$ cat src/rtl/load_store_unit_if.sv
// Core request/response and byte-wide data memory bundle for the LSU.
interface load_store_unit_if #(
    parameter int ADDR_W = 8
);
    logic              req_valid;
    logic              req_ready;
    logic              req_we;
    logic              req_size;
    logic              req_signed;
    logic [ADDR_W-1:0] req_addr;
    logic [15:0]       req_wdata;
    logic              resp_valid;
    logic [15:0]       resp_rdata;
    logic              resp_err;
    logic              mem_we;
    logic [ADDR_W-1:0] mem_addr;
    logic [7:0]        mem_wd;
    logic [7:0]        mem_rd;

    modport slave (
        input  req_valid, req_we, req_size, req_signed,
        input  req_addr, req_wdata, mem_rd,
        output req_ready, resp_valid, resp_rdata, resp_err,
        output mem_we, mem_addr, mem_wd
    );

    modport master (
        output req_valid, req_we, req_size, req_signed,
        output req_addr, req_wdata, mem_rd,
        input  req_ready, resp_valid, resp_rdata, resp_err,
        input  mem_we, mem_addr, mem_wd
    );
endinterface

$ cat src/rtl/load_store_unit.sv
// Byte/halfword load-store unit over an 8-bit memory port.
// Optional misaligned-halfword trap: LSU_MISALIGN_CHECK_EN.
module load_store_unit #(
    parameter int ADDR_W = 8
) (
    input logic               clk,
    input logic               rst,
    load_store_unit_if.slave  bus
);
    typedef enum logic [1:0] {IDLE, ACC0, ACC1, RESP} state_e;

    state_e            state_q, state_d;
    logic              we_q, size_q, sgn_q, err_q;
    logic [ADDR_W-1:0] addr_q;
    logic [15:0]       wdata_q;
    logic [7:0]        b0_q, b1_q;
    logic [15:0]       hold_q;
    logic [ADDR_W-1:0] maddr_q;
    logic [7:0]        mwd_q;
    logic              accept;
    logic              misal;
    logic [15:0]       ld_data;

    assign accept = (state_q == IDLE) && bus.req_valid;

`ifdef LSU_MISALIGN_CHECK_EN
    assign misal = bus.req_size & bus.req_addr[0];
`else
    assign misal = 1'b0;
`endif

    always_comb begin
        ld_data = {8'h00, b0_q};
        if (size_q)
            ld_data = {b1_q, b0_q};
        else if (sgn_q)
            ld_data = {{8{b0_q[7]}}, b0_q};
    end

    always_ff @(posedge clk or negedge rst) begin
        if (!rst) state_q <= IDLE;
        else      state_q <= state_d;
    end

    always_comb begin
        state_d = state_q;
        unique case (state_q)
            IDLE: if (bus.req_valid) state_d = misal ? RESP : ACC0;
            ACC0: state_d = size_q ? ACC1 : RESP;
            ACC1: state_d = RESP;
            RESP: state_d = IDLE;
        endcase
    end

    // mem_addr/mem_wd hold their last driven value outside the access states
    always_comb begin
        bus.req_ready  = 1'b0;
        bus.resp_valid = 1'b0;
        bus.resp_rdata = hold_q;
        bus.resp_err   = 1'b0;
        bus.mem_we     = 1'b0;
        bus.mem_addr   = maddr_q;
        bus.mem_wd     = mwd_q;
        unique case (state_q)
            IDLE: bus.req_ready = 1'b1;
            ACC0: begin
                bus.mem_addr = addr_q;
                if (we_q) begin
                    bus.mem_we = 1'b1;
                    bus.mem_wd = wdata_q[7:0];
                end
            end
            ACC1: begin
                bus.mem_addr = addr_q + 1'b1;
                if (we_q) begin
                    bus.mem_we = 1'b1;
                    bus.mem_wd = wdata_q[15:8];
                end
            end
            RESP: begin
                bus.resp_valid = 1'b1;
                bus.resp_err   = err_q;
                bus.resp_rdata = (we_q || err_q) ? 16'h0000 : ld_data;
            end
        endcase
    end

    always_ff @(posedge clk or negedge rst) begin
        if (!rst) begin
            we_q    <= 1'b0;
            size_q  <= 1'b0;
            sgn_q   <= 1'b0;
            err_q   <= 1'b0;
            addr_q  <= '0;
            wdata_q <= '0;
            b0_q    <= '0;
            b1_q    <= '0;
            hold_q  <= '0;
            maddr_q <= '0;
            mwd_q   <= '0;
        end else begin
            maddr_q <= bus.mem_addr;
            mwd_q   <= bus.mem_wd;
            if (accept) begin
                we_q    <= bus.req_we;
                size_q  <= bus.req_size;
                sgn_q   <= bus.req_signed;
                err_q   <= misal;
                addr_q  <= bus.req_addr;
                wdata_q <= bus.req_wdata;
            end
            if (state_q == ACC0 && !we_q) b0_q <= bus.mem_rd;
            if (state_q == ACC1 && !we_q) b1_q <= bus.mem_rd;
            if (state_q == RESP && !we_q && !err_q) hold_q <= ld_data;
        end
    end
endmodule

$ cat src/flat_wrapper.sv
// flat-port wrapper written by rule: the top's interface ports become plain ports
module load_store_unit_flat 
#(
    parameter int ADDR_W = 8
)
  (clk, rst, bus_req_valid, bus_req_we, bus_req_size, bus_req_signed, bus_req_addr, bus_req_wdata, bus_mem_rd, bus_req_ready, bus_resp_valid, bus_resp_rdata, bus_resp_err, bus_mem_we, bus_mem_addr, bus_mem_wd);
  load_store_unit_if #(.ADDR_W(ADDR_W)) bus_i ();
  input logic clk;
  input logic rst;
  input wire logic [$bits(bus_i.req_valid)-1:0] bus_req_valid;
  input wire logic [$bits(bus_i.req_we)-1:0] bus_req_we;
  input wire logic [$bits(bus_i.req_size)-1:0] bus_req_size;
  input wire logic [$bits(bus_i.req_signed)-1:0] bus_req_signed;
  input wire logic [$bits(bus_i.req_addr)-1:0] bus_req_addr;
  input wire logic [$bits(bus_i.req_wdata)-1:0] bus_req_wdata;
  input wire logic [$bits(bus_i.mem_rd)-1:0] bus_mem_rd;
  output wire logic [$bits(bus_i.req_ready)-1:0] bus_req_ready;
  output wire logic [$bits(bus_i.resp_valid)-1:0] bus_resp_valid;
  output wire logic [$bits(bus_i.resp_rdata)-1:0] bus_resp_rdata;
  output wire logic [$bits(bus_i.resp_err)-1:0] bus_resp_err;
  output wire logic [$bits(bus_i.mem_we)-1:0] bus_mem_we;
  output wire logic [$bits(bus_i.mem_addr)-1:0] bus_mem_addr;
  output wire logic [$bits(bus_i.mem_wd)-1:0] bus_mem_wd;
  assign bus_i.req_valid = bus_req_valid;
  assign bus_i.req_we = bus_req_we;
  assign bus_i.req_size = bus_req_size;
  assign bus_i.req_signed = bus_req_signed;
  assign bus_i.req_addr = bus_req_addr;
  assign bus_i.req_wdata = bus_req_wdata;
  assign bus_i.mem_rd = bus_mem_rd;
  assign bus_req_ready = bus_i.req_ready;
  assign bus_resp_valid = bus_i.resp_valid;
  assign bus_resp_rdata = bus_i.resp_rdata;
  assign bus_resp_err = bus_i.resp_err;
  assign bus_mem_we = bus_i.mem_we;
  assign bus_mem_addr = bus_i.mem_addr;
  assign bus_mem_wd = bus_i.mem_wd;
  load_store_unit #(.ADDR_W(ADDR_W)) u_core (.clk(clk), .rst(rst), .bus(bus_i));
endmodule
$ cat config.mk
export PLATFORM = asap7
export DESIGN_NAME = load_store_unit_flat
export DESIGN_NICKNAME = d
export VERILOG_FILES = /design/src/rtl/load_store_unit_if.sv /design/src/rtl/load_store_unit.sv /design/src/flat_wrapper.sv
export SDC_FILE = /design/constraint.sdc
export NUM_CORES = 1
export LEC_CHECK = 0
export ABC_AREA = 1
export BUFFER_PORTS_ARGS = -buffer_cell BUFx4_ASAP7_75t_R
export CAP_MARGIN = 20
export CORE_ASPECT_RATIO = 1.5
export CORE_UTILIZATION = 55
export CORNER = WC
export DETAILED_ROUTE_END_ITERATION = 10
export PLACE_DENSITY_LB_ADDON = 0.05
export SYNTH_ARGS = -nofsm -noshare
export SYNTH_HDL_FRONTEND = slang
export SYNTH_SLANG_ARGS = --single-unit
export TNS_END_PERCENT = 20
$ cat constraint.sdc
# times in ps, capacitances in fF
create_clock -name clk -period 720 [get_ports clk]
set_input_delay 72 -clock clk [delete_from_list [all_inputs] [get_ports clk]]
set_output_delay 72 -clock clk [all_outputs]
set_load 1 [all_outputs]
* Yosys cells after proc, flatten, opt, wreduce, memory -nomap -nowiden
Cells that the tools add are included.
** Operators by class
- Equal/unequal tests :: 4
- Add/sub/neg operators :: 1
- Reductions and logical operators :: 7
- Mux-type cells :: 15
** Operators by type and width (count)
- two-way mux 16 bit :: 4
- one-hot mux 8 bit (2 select lines) :: 2
- two-way mux 8 bit :: 2
- adder 8 x 1 -> 8 bit, second input constant :: 1
- one-hot mux 2 bit (4 select lines) :: 1
- two-way mux 1 bit :: 5
- equality test 2 bit, second input constant :: 2
- logical AND 1 bit :: 4
- equality test 2 x 1 -> 1 bit, second input constant :: 1
- zero test 2 bit :: 1
- two-way mux 2 bit :: 1
- != test 2 bit, second input constant :: 1
- OR reduction 2 bit :: 1
- zero test 1 bit :: 1
** Storage, ports and cells
- Output and inout bits :: 36
- Logic and storage cells :: 38
- Input bits :: 38
- Register bits after elaboration :: 77

* Depth between registers and ports, before layout
Gate-level depths: netlist (run 1).
- Depth in word-level cells :: 4
- Gate-level depth with buffers :: 7
- Mapped depth without buffers :: 6

* Worst setup path before layout (run 1)
No wires, ideal clock.
- Kind :: reg-to-output
- From :: reg u_core.addr_q[0]
- To :: out bus_mem_addr[7]
- Stages on the path, launching flop included :: 7
- Path buffers :: 0
- Arrival time :: 303.8 ps
- Path slack :: 344.2 ps
- Data required time :: 648.0 ps
- Path through :: DFFASRHQNx1 -> NOR2x1 -> NAND2x2 -> NOR2x1 -> NAND2x1 -> NOR2x1 -> OAI21x1
** On the way
- Word-level cells in the longest chain between the ends :: 2
** Ends and longest elaborated chain
- start: declaration :: RTL line load_store_unit.sv:14 : logic [ADDR_W-1:0] addr_q;
- start signal: assignment :: RTL line load_store_unit.sv:109 : addr_q <= bus.req_addr;
- adder 8 x 1 -> 8 bit :: RTL line load_store_unit.sv:74 : bus.mem_addr = addr_q + 1'b1;
- one-hot mux 8 bit (2 select lines) :: RTL line load_store_unit.sv:64 : unique case (state_q)
- end: declaration :: RTL line flat_wrapper.sv:22 : output wire logic [$bits(bus_i.mem_addr)-1:0] bus_mem_addr;
No other way between the ends.

* Final worst setup path (run 1)
- From :: reg u_core.state_q[0]
- To :: out bus_mem_wd[6]
** On the way
- Word-level cells in the longest chain between the ends :: 2
- Elaborated cells on any way between the ends :: 3
- Those cells by class :: eq/ne: 2; mux: 1
** Ends and longest elaborated chain
- start: declaration :: RTL line load_store_unit.sv:12 : state_e state_q, state_d;
- start signal: assignment :: RTL line load_store_unit.sv:42 : else state_q <= state_d;
- equality test 2 bit or equality test 2 x 1 -> 1 bit (tied branches) :: RTL line load_store_unit.sv:64
- one-hot mux 8 bit (2 select lines) (*) :: RTL line load_store_unit.sv:64
- end: declaration :: RTL line flat_wrapper.sv:23 : output wire logic [$bits(bus_i.mem_wd)-1:0] bus_mem_wd;
Every way passes the cells marked *; elsewhere a longest branch is shown, timed or not.

==> results of run 1 <==
-- worst max-delay path, delay by kind of cell (launching register included) --
family / cells / cell delay (ps)
buffers and inverters: 2 / 80
AND/OR/NAND/NOR: 3 / 215
AO/OA/AOI/OAI: 1 / 30
flip-flops: 1 / 153
-- report_power, final --
group          internal, W  leakage [nW]   total, W  switching, W
registers         0.000163           177   0.000205     0.0000418
logic             0.000149           451   0.000289      0.000140
clock network    0.0000300          26.8  0.0000608     0.0000308
total             0.000342           655   0.000555      0.000212
-- area by class of cell --
class | count | area (um^2)
Multi-Input combinational cell | 234 | 23.2
Clock inverter | 1 | 0.0729
Fill cell | 572 | 30.3
Sequential cell | 77 | 29.2
Clock buffer | 13 | 1.52
Timing Repair Buffer | 78 | 7.80
Tap cell | 90 | 2.62
Tie cell | 78 | 3.41
Inverter | 33 | 1.65
-- cell families (layout without fill, tap and decap cells) --
group / Yosys count / after routing / synth area share, %
buffers and inverters: 54 / 125 / 6.89
xor gates and xnor gates: 4 / 4 / 1.14
and+or+nand+nor: 101 / 101 / 16.5
other: 2 / 78 / 0.155
AOI/OAI and AO/OA: 129 / 129 / 23.5
DFF: 77 / 77 / 51.8
-- through the flow --
stage / power (W) / area, um^2 / hold slack [ps]
floorplan: 0.000427 / 59.6 / 43.8
global placement: 0.000494 / 67.8 / 78.5
detailed placement: 0.000498 / 67.8 / 80.5
CTS: 0.000558 / 69.4 / 16.4
global route: 0.000578 / 69.4 / 11.6
finish: 0.000555 / 69.4 / 13.9
-- layout by cell type, fill, tap and decap left out --
master,Yosys,layout
NOR2x2,5,5
XOR2x2,3,3
INVx4,1,1
AND2x2,3,3
TIEHIx1,1,77
AO221x1,1,1
OR3x1,3,3
XNOR2x2,1,1
NOR2x1,61,61
AND3x1,11,11
NOR3x1,1,1
NAND2x2,2,2
INVx3,1,2
BUFx3,7,1
AO21x2,2,2
AO21x1,59,59
OAI21x1,29,29
OAI22x1,9,9
INVx8,1,1
BUFx2,5,6
NAND2x1,15,15
INVx2,2,2
INVx1,28,28
BUFx8,0,3
AOI21x1,3,3
BUFx4,0,81
DFFASRHQNx1,77,77
TIELOx1,1,1
OA21x2,26,26
-- sequential cells by signal (all words and copies together) (netlist names) --
signal / cells
u_core.sgn_q: 1
u_core.state_q: 2
u_core.addr_q: 8
u_core.size_q: 1
u_core.maddr_q: 8
u_core.we_q: 1
u_core.hold_q: 16
u_core.b1_q: 8
u_core.b0_q: 8
u_core.wdata_q: 16
u_core.mwd_q: 8
-- per-layer routing --
| layer | part of all wire (%) | GRT usage [%] | up-vias |
|---|---|---|---|
| M6 | 0 | 0 | 0 |
| M2 | 34 | 17.5 | 1961 |
| M7 | 0 | 0 | - |
| M3 | 54 | 18.6 | 180 |
| M1 | - | - | 1411 |
| M4 | 8.4 | 3.43 | 40 |
| M5 | 3.9 | 3.40 | 0 |
-- how the worst min path moves through the flow --
stage	slack [ps]	cells past startpoint	to	start
floorplan	44	0	u_core.addr_q[0]	rst
global placement	79	1	u_core.maddr_q[4]	u_core.maddr_q[4]
detailed placement	81	1	u_core.maddr_q[4]	u_core.maddr_q[4]
CTS	16	2	u_core.wdata_q[2]	bus_req_wdata[2]
global route	12	2	u_core.wdata_q[11]	bus_req_wdata[11]
finish	14	1	u_core.hold_q[14]	rst
==> flow_summary.json, run 1 <==
{
  "pre_cts_slack_ps": 179,
  "yosys.area.top_type_share_pct": 51.8,
  "via_per_inst": 5.95,
  "drc": 0,
  "h-tree-depth": 3,
  "synth_cell_types": 29,
  "cp.required_ps": 648,
  "leakagePower_nw": 655,
  "wl_m4_um": 85,
  "dr.pass1.iters": 3,
  "reg2reg_depth": 5,
  "yosysSeqAreaShare_pct": 51.8,
  "cts-root-buf": "BUFx4",
  "wl_per_cell_um": 1.68,
  "pin_count": 74,
  "die-area_um2": 148,
  "ctsHoldBuffers": 0,
  "drt_iter0_markers": 87,
  "crit_path_end": "bus_mem_wd[6]",
  "grt_use_total_pct": 8.78,
  "dr_wl_m3_um": 543,
  "hpwl_um": 773,
  "vdd_drop_max_v": 0.00189,
  "crit_chain": "INVx4, NOR2x2, NOR2x2, NOR2x2, OAI21x1, BUFx4",
  "synth_top_cell_by_area": "DFFASRHQNx1",
  "synthArstFlopShare_pct": 100,
  "die_w_um": 10.3,
  "cts.path.max_buffers": 2,
  "grt_remaining_overflow": 0,
  "first_global_vias": 3607,
  "fin_crit_sh_pct": 89.6,
  "vias": 3592,
  "ys_warn_count": 1,
  "slew_viol_final": 0,
  "start_util_pct": 56.5,
  "ant_nets": 0,
  "die_h_um": 14.4,
  "ys_ff_latch": 77,
  "cts_buffers": 9,
  "fin_ws_ps": 74.7,
  "grt_pass1_wl_um": 1680,
  "syn-cell-area_um2": 56.3,
  "area_growth_syn_to_layout_pct": 23.3,
  "cts_sinks": 77,
  "wl_m2_um": 344,
  "synthTopCellsByArea": "DFFASRHQNx1 (52%), NOR2x1 (9.5%), AO21x1 (9.2%)",
  "cp.arrival_ps": 573,
  "grt_max_degree": 57,
  "yosys-top-cells-count": "DFFASRHQNx1 (77), NOR2x1 (61), AO21x1 (59)",
  "min_period_ps": 645,
  "syn_inst": 367,
  "clk_pin_slew_ps": 33,
  "crit_fanout": 13,
  "drive_gt1_share_pct": 27.0,
  "diodes": 0,
  "ff2ff_setup_slack_ps": 218,
  "critPathLaunchType": "flip-flop",
  "finalSetupTns_ps": 0,
  "slew_headroom_pct": 34.2,
  "cts_tree": "done",
  "avgSynthCellArea_um2": 0.153,
  "hold_viol": 0,
  "setup_violations": 0,
  "core_um2": 99.7,
  "postCtsSetupBuffers": 0,
  "rows": 45,
  "ys.flop_type": "DFFASRHQNx1",
  "clk_latency_ps": 91,
  "globalplace.congestion": 0.555,
  "path_common_cell": "NOR2x2",
  "cp_slowest_cell": "DFFASRHQNx1",
  "io_buffers": 72,
  "final_cells": 604,
  "yosysMostFrequentCell": "DFFASRHQNx1",
  "fmax_ghz": 1.55,
  "rr_startpoint": "u_core.we_q",
  "tightest_slew_ps": 211,
  "critPathCaptureType": "output port",
  "power_density_nw_per_um2": 8000,
  "post-route-util_pct": 69.6,
  "maxCapViolCount": 0,
  "rr_endpoint": "u_core.b0_q[3]",
  "hold_class": "primary input to async pin",
  "totalWireLength_um": 1010,
  "rsz0062_at_grt": "false",
  "fin_nets": 549,
  "critPathKind": "flip-flop to output port",
  "skew_ps": 5.86,
  "status": "finished clean",
  "crit_path_start": "u_core.state_q[0]",
  "dp_cells": 590,
  "cp_slowest_stage_delay_ps": 153,
  "ctsResizeCount": 0
}
(Power assumes the default switching activity.)
==> run 2, diff against run 1 <==
--- a/config.mk
+++ b/config.mk
@@ -9,6 +9,7 @@
 export BUFFER_PORTS_ARGS = -buffer_cell BUFx4_ASAP7_75t_R
 export CAP_MARGIN = 20
 export CORE_ASPECT_RATIO = 1.5
+export CORE_MARGIN = 2.5
 export CORE_UTILIZATION = 55
 export CORNER = WC
 export DETAILED_ROUTE_END_ITERATION = 10
==> run 2 against run 1 <==
Effect of this change:
- sequential share of layout area shrank 0.18 points
- wire length grew 9.6%
- cell count grew 0.33%
- core utilization grew 0.31 points
- maximum frequency shrank 1.0%
- count of clock-buffer cells in the layout grew 1
- highest routed layer unchanged
==> flow_summary.json, run 2 (same netlist as run 1, synthesis figures left out) <==
{
  "critPathCaptureType": "output port",
  "hpwl_um": 859,
  "fin_nets": 549,
  "cp.required_ps": 648,
  "die_h_um": 17.4,
  "critPathLaunchType": "flip-flop",
  "path_delay_family": "simple AND/OR/NAND/NOR gates",
  "first_global_vias": 3457,
  "crit_chain": "INVx4, NOR2x2, NOR2x2, NOR2x2, OAI21x1, BUFx4",
  "cts_tree": "done",
  "slew_headroom_pct": 23.5,
  "skew_ps": 5.94,
  "drc": 0,
  "globalplace.congestion": 0.562,
  "dr.pass1.iters": 3,
  "hold_class": "primary input to async pin",
  "diodes": 0,
  "cts_buffers": 9,
  "tightest_slew_ps": 245,
  "cp.arrival_ps": 580,
  "min_period_ps": 652,
  "cts-root-buf": "BUFx4",
  "clk_pin_slew_ps": 35,
  "postCtsSetupBuffers": 0,
  "cp_slowest_stage_delay_ps": 154,
  "reg_top3": "u_core.hold_q: 16 flops, u_core.wdata_q: 16 flops",
  "wl_m4_um": 123,
  "finalPower_w": 0.000565,
  "place_area_um2": 67.8,
  "setup_violations": 0,
  "reg2reg_depth": 4,
  "grt_remaining_overflow": 0,
  "rr_endpoint": "u_core.mwd_q[0]",
  "die-area_um2": 231,
  "pin_count": 74,
  "leakagePower_nw": 661,
  "maxCapViolCount": 0,
  "ant_nets": 0,
  "cp_slowest_cell": "DFFASRHQNx1",
  "drt_iter0_markers": 111,
  "power_density_nw_per_um2": 8100,
  "drive_gt1_share_pct": 27.3,
  "crit_fanout": 13,
  "ctsHoldBuffers": 0,
  "totalWireLength_um": 1110,
  "slew_viol_final": 0,
  "critPathKind": "flip-flop to output port",
  "via_per_inst": 6.00,
  "vias": 3635,
  "layout_commonest_cell": "BUFx4",
  "grt_use_total_pct": 5.91,
  "die_w_um": 13.3,
  "wl_per_cell_um": 1.83,
  "status": "finished clean",
  "rows": 45,
  "dr_wl_m3_um": 549,
  "io_buffers": 72,
  "ff2ff_setup_slack_ps": 250,
  "fin_crit_sh_pct": 90.5,
  "path_buf_inv": 2,
  "wl_m2_um": 366,
  "grt_max_degree": 55,
  "ctsResizeCount": 0,
  "hold_viol": 0,
  "finalSetupTns_ps": 0,
  "clk_latency_ps": 91,
  "vdd_drop_max_v": 0.00219,
  "rsz0062_at_grt": "false",
  "start_util_pct": 56.5,
  "path_common_cell": "NOR2x2",
  "grt_pass1_wl_um": 1760,
  "rr_startpoint": "u_core.state_q[1]",
  "area_growth_syn_to_layout_pct": 23.8,
  "finish.instance_area_um2": 69.7,
  "mostFrequentLayoutCells": "BUFx4 (81), DFFASRHQNx1 (77), TIEHIx1 (77)",
  "fmax_ghz": 1.53,
  "h-tree-depth": 3,
  "cts.path.max_buffers": 2,
  "cts_sinks": 77,
  "core_um2": 99.7
}
==> run 2: cell types whose count changed in the layout (fill, tap and decap cells not counted), sizes merged <==
cell | before | now
INV | 34 | 35
BUF | 91 | 92
==> run 2: power breakdown <==
part            total, W  internal (W)  switching [W]  leakage, nW
sequential      0.000203      0.000163      0.0000397          177
combinational   0.000293      0.000149       0.000144          451
clock          0.0000686     0.0000359      0.0000327         33.0
total           0.000565      0.000348       0.000216          661
==> run 2: through the flow <==
step / cells / utilization [%] / hold slack [ps] / worst slack, ps
2_1_floorplan: 443 / - / 43.8 / 344
3_3_place_gp: 590 / 68.0 / 78.9 / 184
3_5_place_dp: 590 / 68.0 / 82.6 / 168
4_1_cts: 606 / 69.9 / 15.2 / 63.7
5_1_grt: 606 / 69.9 / 10.2 / 41.7
6_report: 606 / 69.9 / 13.0 / 68.1
==> run 2: worst max path at each step <==
stage | startpoint | slack, ps | to | depth (start not counted)
6_report | u_core.state_q[0] | 68 | bus_mem_wd[0] | 6
5_1_grt | u_core.state_q[0] | 42 | bus_mem_wd[0] | 6
4_1_cts | u_core.state_q[0] | 64 | bus_mem_wd[0] | 6
3_5_place_dp | u_core.state_q[0] | 168 | bus_mem_wd[0] | 6
3_3_place_gp | u_core.state_q[0] | 184 | bus_mem_wd[7] | 6
2_1_floorplan | u_core.addr_q[0] | 344 | bus_mem_addr[7] | 6
==> run 2: final cells by class <==
type	instances	area [um^2]
Tie cell	78	3.41
Timing Repair Buffer	78	7.80
Fill cell	566	30.0
Clock buffer	14	1.75
Multi-Input combinational cell	234	23.2
Clock inverter	2	0.146
Tap cell	90	2.62
Sequential cell	77	29.2
Inverter	33	1.65
==> run 2: metal layers <==
layer	track usage [%]	share of wire (%)	up-vias
M3	11.8	49	199
M4	3.02	11	46
M1	-	-	1413
M5	3.19	6.4	0
M2	11.0	33	1977
M6	0	0	0
M7	0	0	-
==> run 2: worst register-to-register path, stage delays in order, from the launching register on <==
cell	delay, ps
DFFASRHQNx1	157
NOR2x2	107
NOR2x2	73
NOR2x2	64
OAI21x1	36
==> run 3, diff against run 2 <==
==> constraint.sdc (replaced) <==
# times in ps, capacitances in fF
create_clock -name clk -period 720 [get_ports clk]
set_input_delay 72 -clock clk [delete_from_list [all_inputs] [get_ports clk]]
set_output_delay 72 -clock clk [all_outputs]
set_load 0.5 [all_outputs]
==> run 3 against run 2 <==
Effect of this change:
- maximum frequency rose by 0.32%
- clock skew rose by 0.24 ps
- combinational power is 2% lower
- power fell by 0.81%
- sequential share of layout area hardly changed
- core utilization increased by 0.073 points
- wire length hardly changed
- sequential cell count unchanged
- non-clock buffer count did not move
- via count decreased by 1.5%
==> flow_summary.json, run 3 (same netlist as run 1, synthesis figures left out) <==
{
  "crit_fanout": 13,
  "critPathCaptureType": "output port",
  "maxCapViolCount": 0,
  "pwr-share-comb_pct": 51.1,
  "cts_tree": "done",
  "crit_path_start": "u_core.state_q[0]",
  "mostFrequentLayoutCells": "BUFx4 (81), DFFASRHQNx1 (77), TIEHIx1 (77)",
  "diodes": 0,
  "postCtsSetupBuffers": 0,
  "grt_pass1_wl_um": 1760,
  "dr.pass1.iters": 3,
  "drive_gt1_share_pct": 27.3,
  "die_w_um": 13.3,
  "rsz0062_at_grt": "false",
  "hold_class": "primary input to async pin",
  "vias": 3582,
  "cts.path.max_buffers": 2,
  "hold_viol": 0,
  "core_um2": 99.7,
  "seqPwrFrac_pct": 36.2,
  "cts-root-buf": "BUFx4",
  "ant_nets": 0,
  "rr_startpoint": "u_core.state_q[0]",
  "drt_iter0_markers": 109,
  "hpwl_um": 862,
  "leakagePower_nw": 663,
  "p_sw_share_pct": 37.3,
  "fin_ws_ps": 70.2,
  "pwr-share-clk_pct": 12.6,
  "skew_ps": 6.18,
  "grt_remaining_overflow": 0,
  "fin_nets": 549,
  "area_growth_syn_to_layout_pct": 23.9,
  "critPathLaunchType": "flip-flop",
  "critPathKind": "flip-flop to output port",
  "grt_max_degree": 55,
  "globalplace.congestion": 0.563,
  "rows": 45,
  "io_buffers": 72,
  "cp.required_ps": 648,
  "pin_count": 74,
  "grt_use_total_pct": 5.89,
  "power.internal_w": 0.000351,
  "wl_per_cell_um": 1.83,
  "fmax_ghz": 1.54,
  "post-route-util_pct": 70.0,
  "tightest_slew_ps": 246,
  "finalSetupTns_ps": 0,
  "switchingPower_w": 0.000209,
  "slew_headroom_pct": 23.0,
  "reg2reg_depth": 6,
  "start_util_pct": 56.5,
  "drc": 0,
  "totalWireLength_um": 1110,
  "ff2ff_setup_slack_ps": 249,
  "first_global_vias": 3483,
  "clk_pin_slew_ps": 35,
  "cts_buffers": 9,
  "cp.arrival_ps": 578,
  "layout_commonest_cell": "BUFx4",
  "setup_violations": 0,
  "vdd_drop_max_v": 0.00219,
  "status": "finished clean",
  "place_area_um2": 67.8,
  "rr_endpoint": "u_core.maddr_q[4]",
  "pre_cts_slack_ps": 170,
  "power_density_nw_per_um2": 8030,
  "ctsResizeCount": 0,
  "fin_crit_sh_pct": 90.2,
  "clk_latency_ps": 91,
  "h-tree-depth": 3,
  "die_h_um": 17.4,
  "reg_top3": "u_core.hold_q: 16 flops, u_core.wdata_q: 16 flops",
  "finish.instance_area_um2": 69.8,
  "die-area_um2": 231,
  "cts_sinks": 77,
  "ctsHoldBuffers": 0,
  "via_per_inst": 5.91,
  "min_period_ps": 650,
  "slew_viol_final": 0
}
-- run 3: cell count changes in the layout (fill, tap and decap cells not counted), sizes merged --
cell | previous run | this run
BUF | 92 | 93
INV | 35 | 34
-- run 3: how the worst max path moves through the flow --
stage / to / slack, ps / depth (start not counted)
detailed placement: bus_mem_wd[7] / 170 / 6
global route: bus_mem_wd[7] / 44 / 6
floorplan: bus_mem_addr[7] / 348 / 6
finish: bus_mem_addr[2] / 70 / 7
global placement: bus_mem_wd[7] / 185 / 6
CTS: bus_mem_wd[7] / 66 / 6
-- run 3: per-layer routing --
layer  wire length, um  global-route usage, %
M2                 372                   10.7
M3                 551                   12.0
M4                 123                   3.10
M5                  64                   3.00
M6                   0                      0
M7                   0                      0
-- run 3: final cells by class --
| type | count | area (um^2) |
|---|---|---|
| Tap cell | 90 | 2.62 |
| Timing Repair Buffer | 78 | 7.80 |
| Multi-Input combinational cell | 234 | 23.2 |
| Sequential cell | 77 | 29.2 |
| Fill cell | 549 | 29.9 |
| Clock buffer | 15 | 1.88 |
| Clock inverter | 1 | 0.0875 |
| Tie cell | 78 | 3.41 |
| Inverter | 33 | 1.65 |
-- run 3: power by group through the flow --
stage                     clock network [W]  registers (W)  logic (W)
after floorplan                           0       0.000195   0.000226
after global placement                    0       0.000205   0.000286
after detailed placement                  0       0.000206   0.000290
after CTS                         0.0000719       0.000203   0.000291
after global routing              0.0000750       0.000206   0.000304
final                             0.0000709       0.000203   0.000286
-- run 3: metrics by stage --
| stage | total power, W | std cells | hold slack (ps) |
|---|---|---|---|
| 6_report | 0.000560 | 606 | 14.3 |
| 3_5_place_dp | 0.000495 | 590 | 82.6 |
| 5_1_grt | 0.000585 | 606 | 11.1 |
| 4_1_cts | 0.000566 | 606 | 15.5 |
| 3_3_place_gp | 0.000491 | 590 | 78.9 |
| 2_1_floorplan | 0.000421 | 443 | 43.8 |
-- run 3: worst max-delay path, stage by stage (launching register included) --
cell and delay (ps):
DFFASRHQNx1 156, INVx4 34, NOR2x2 72, NOR2x2 83, INVx8 34, NOR2x1 21
AO21x2 42, BUFx4 40
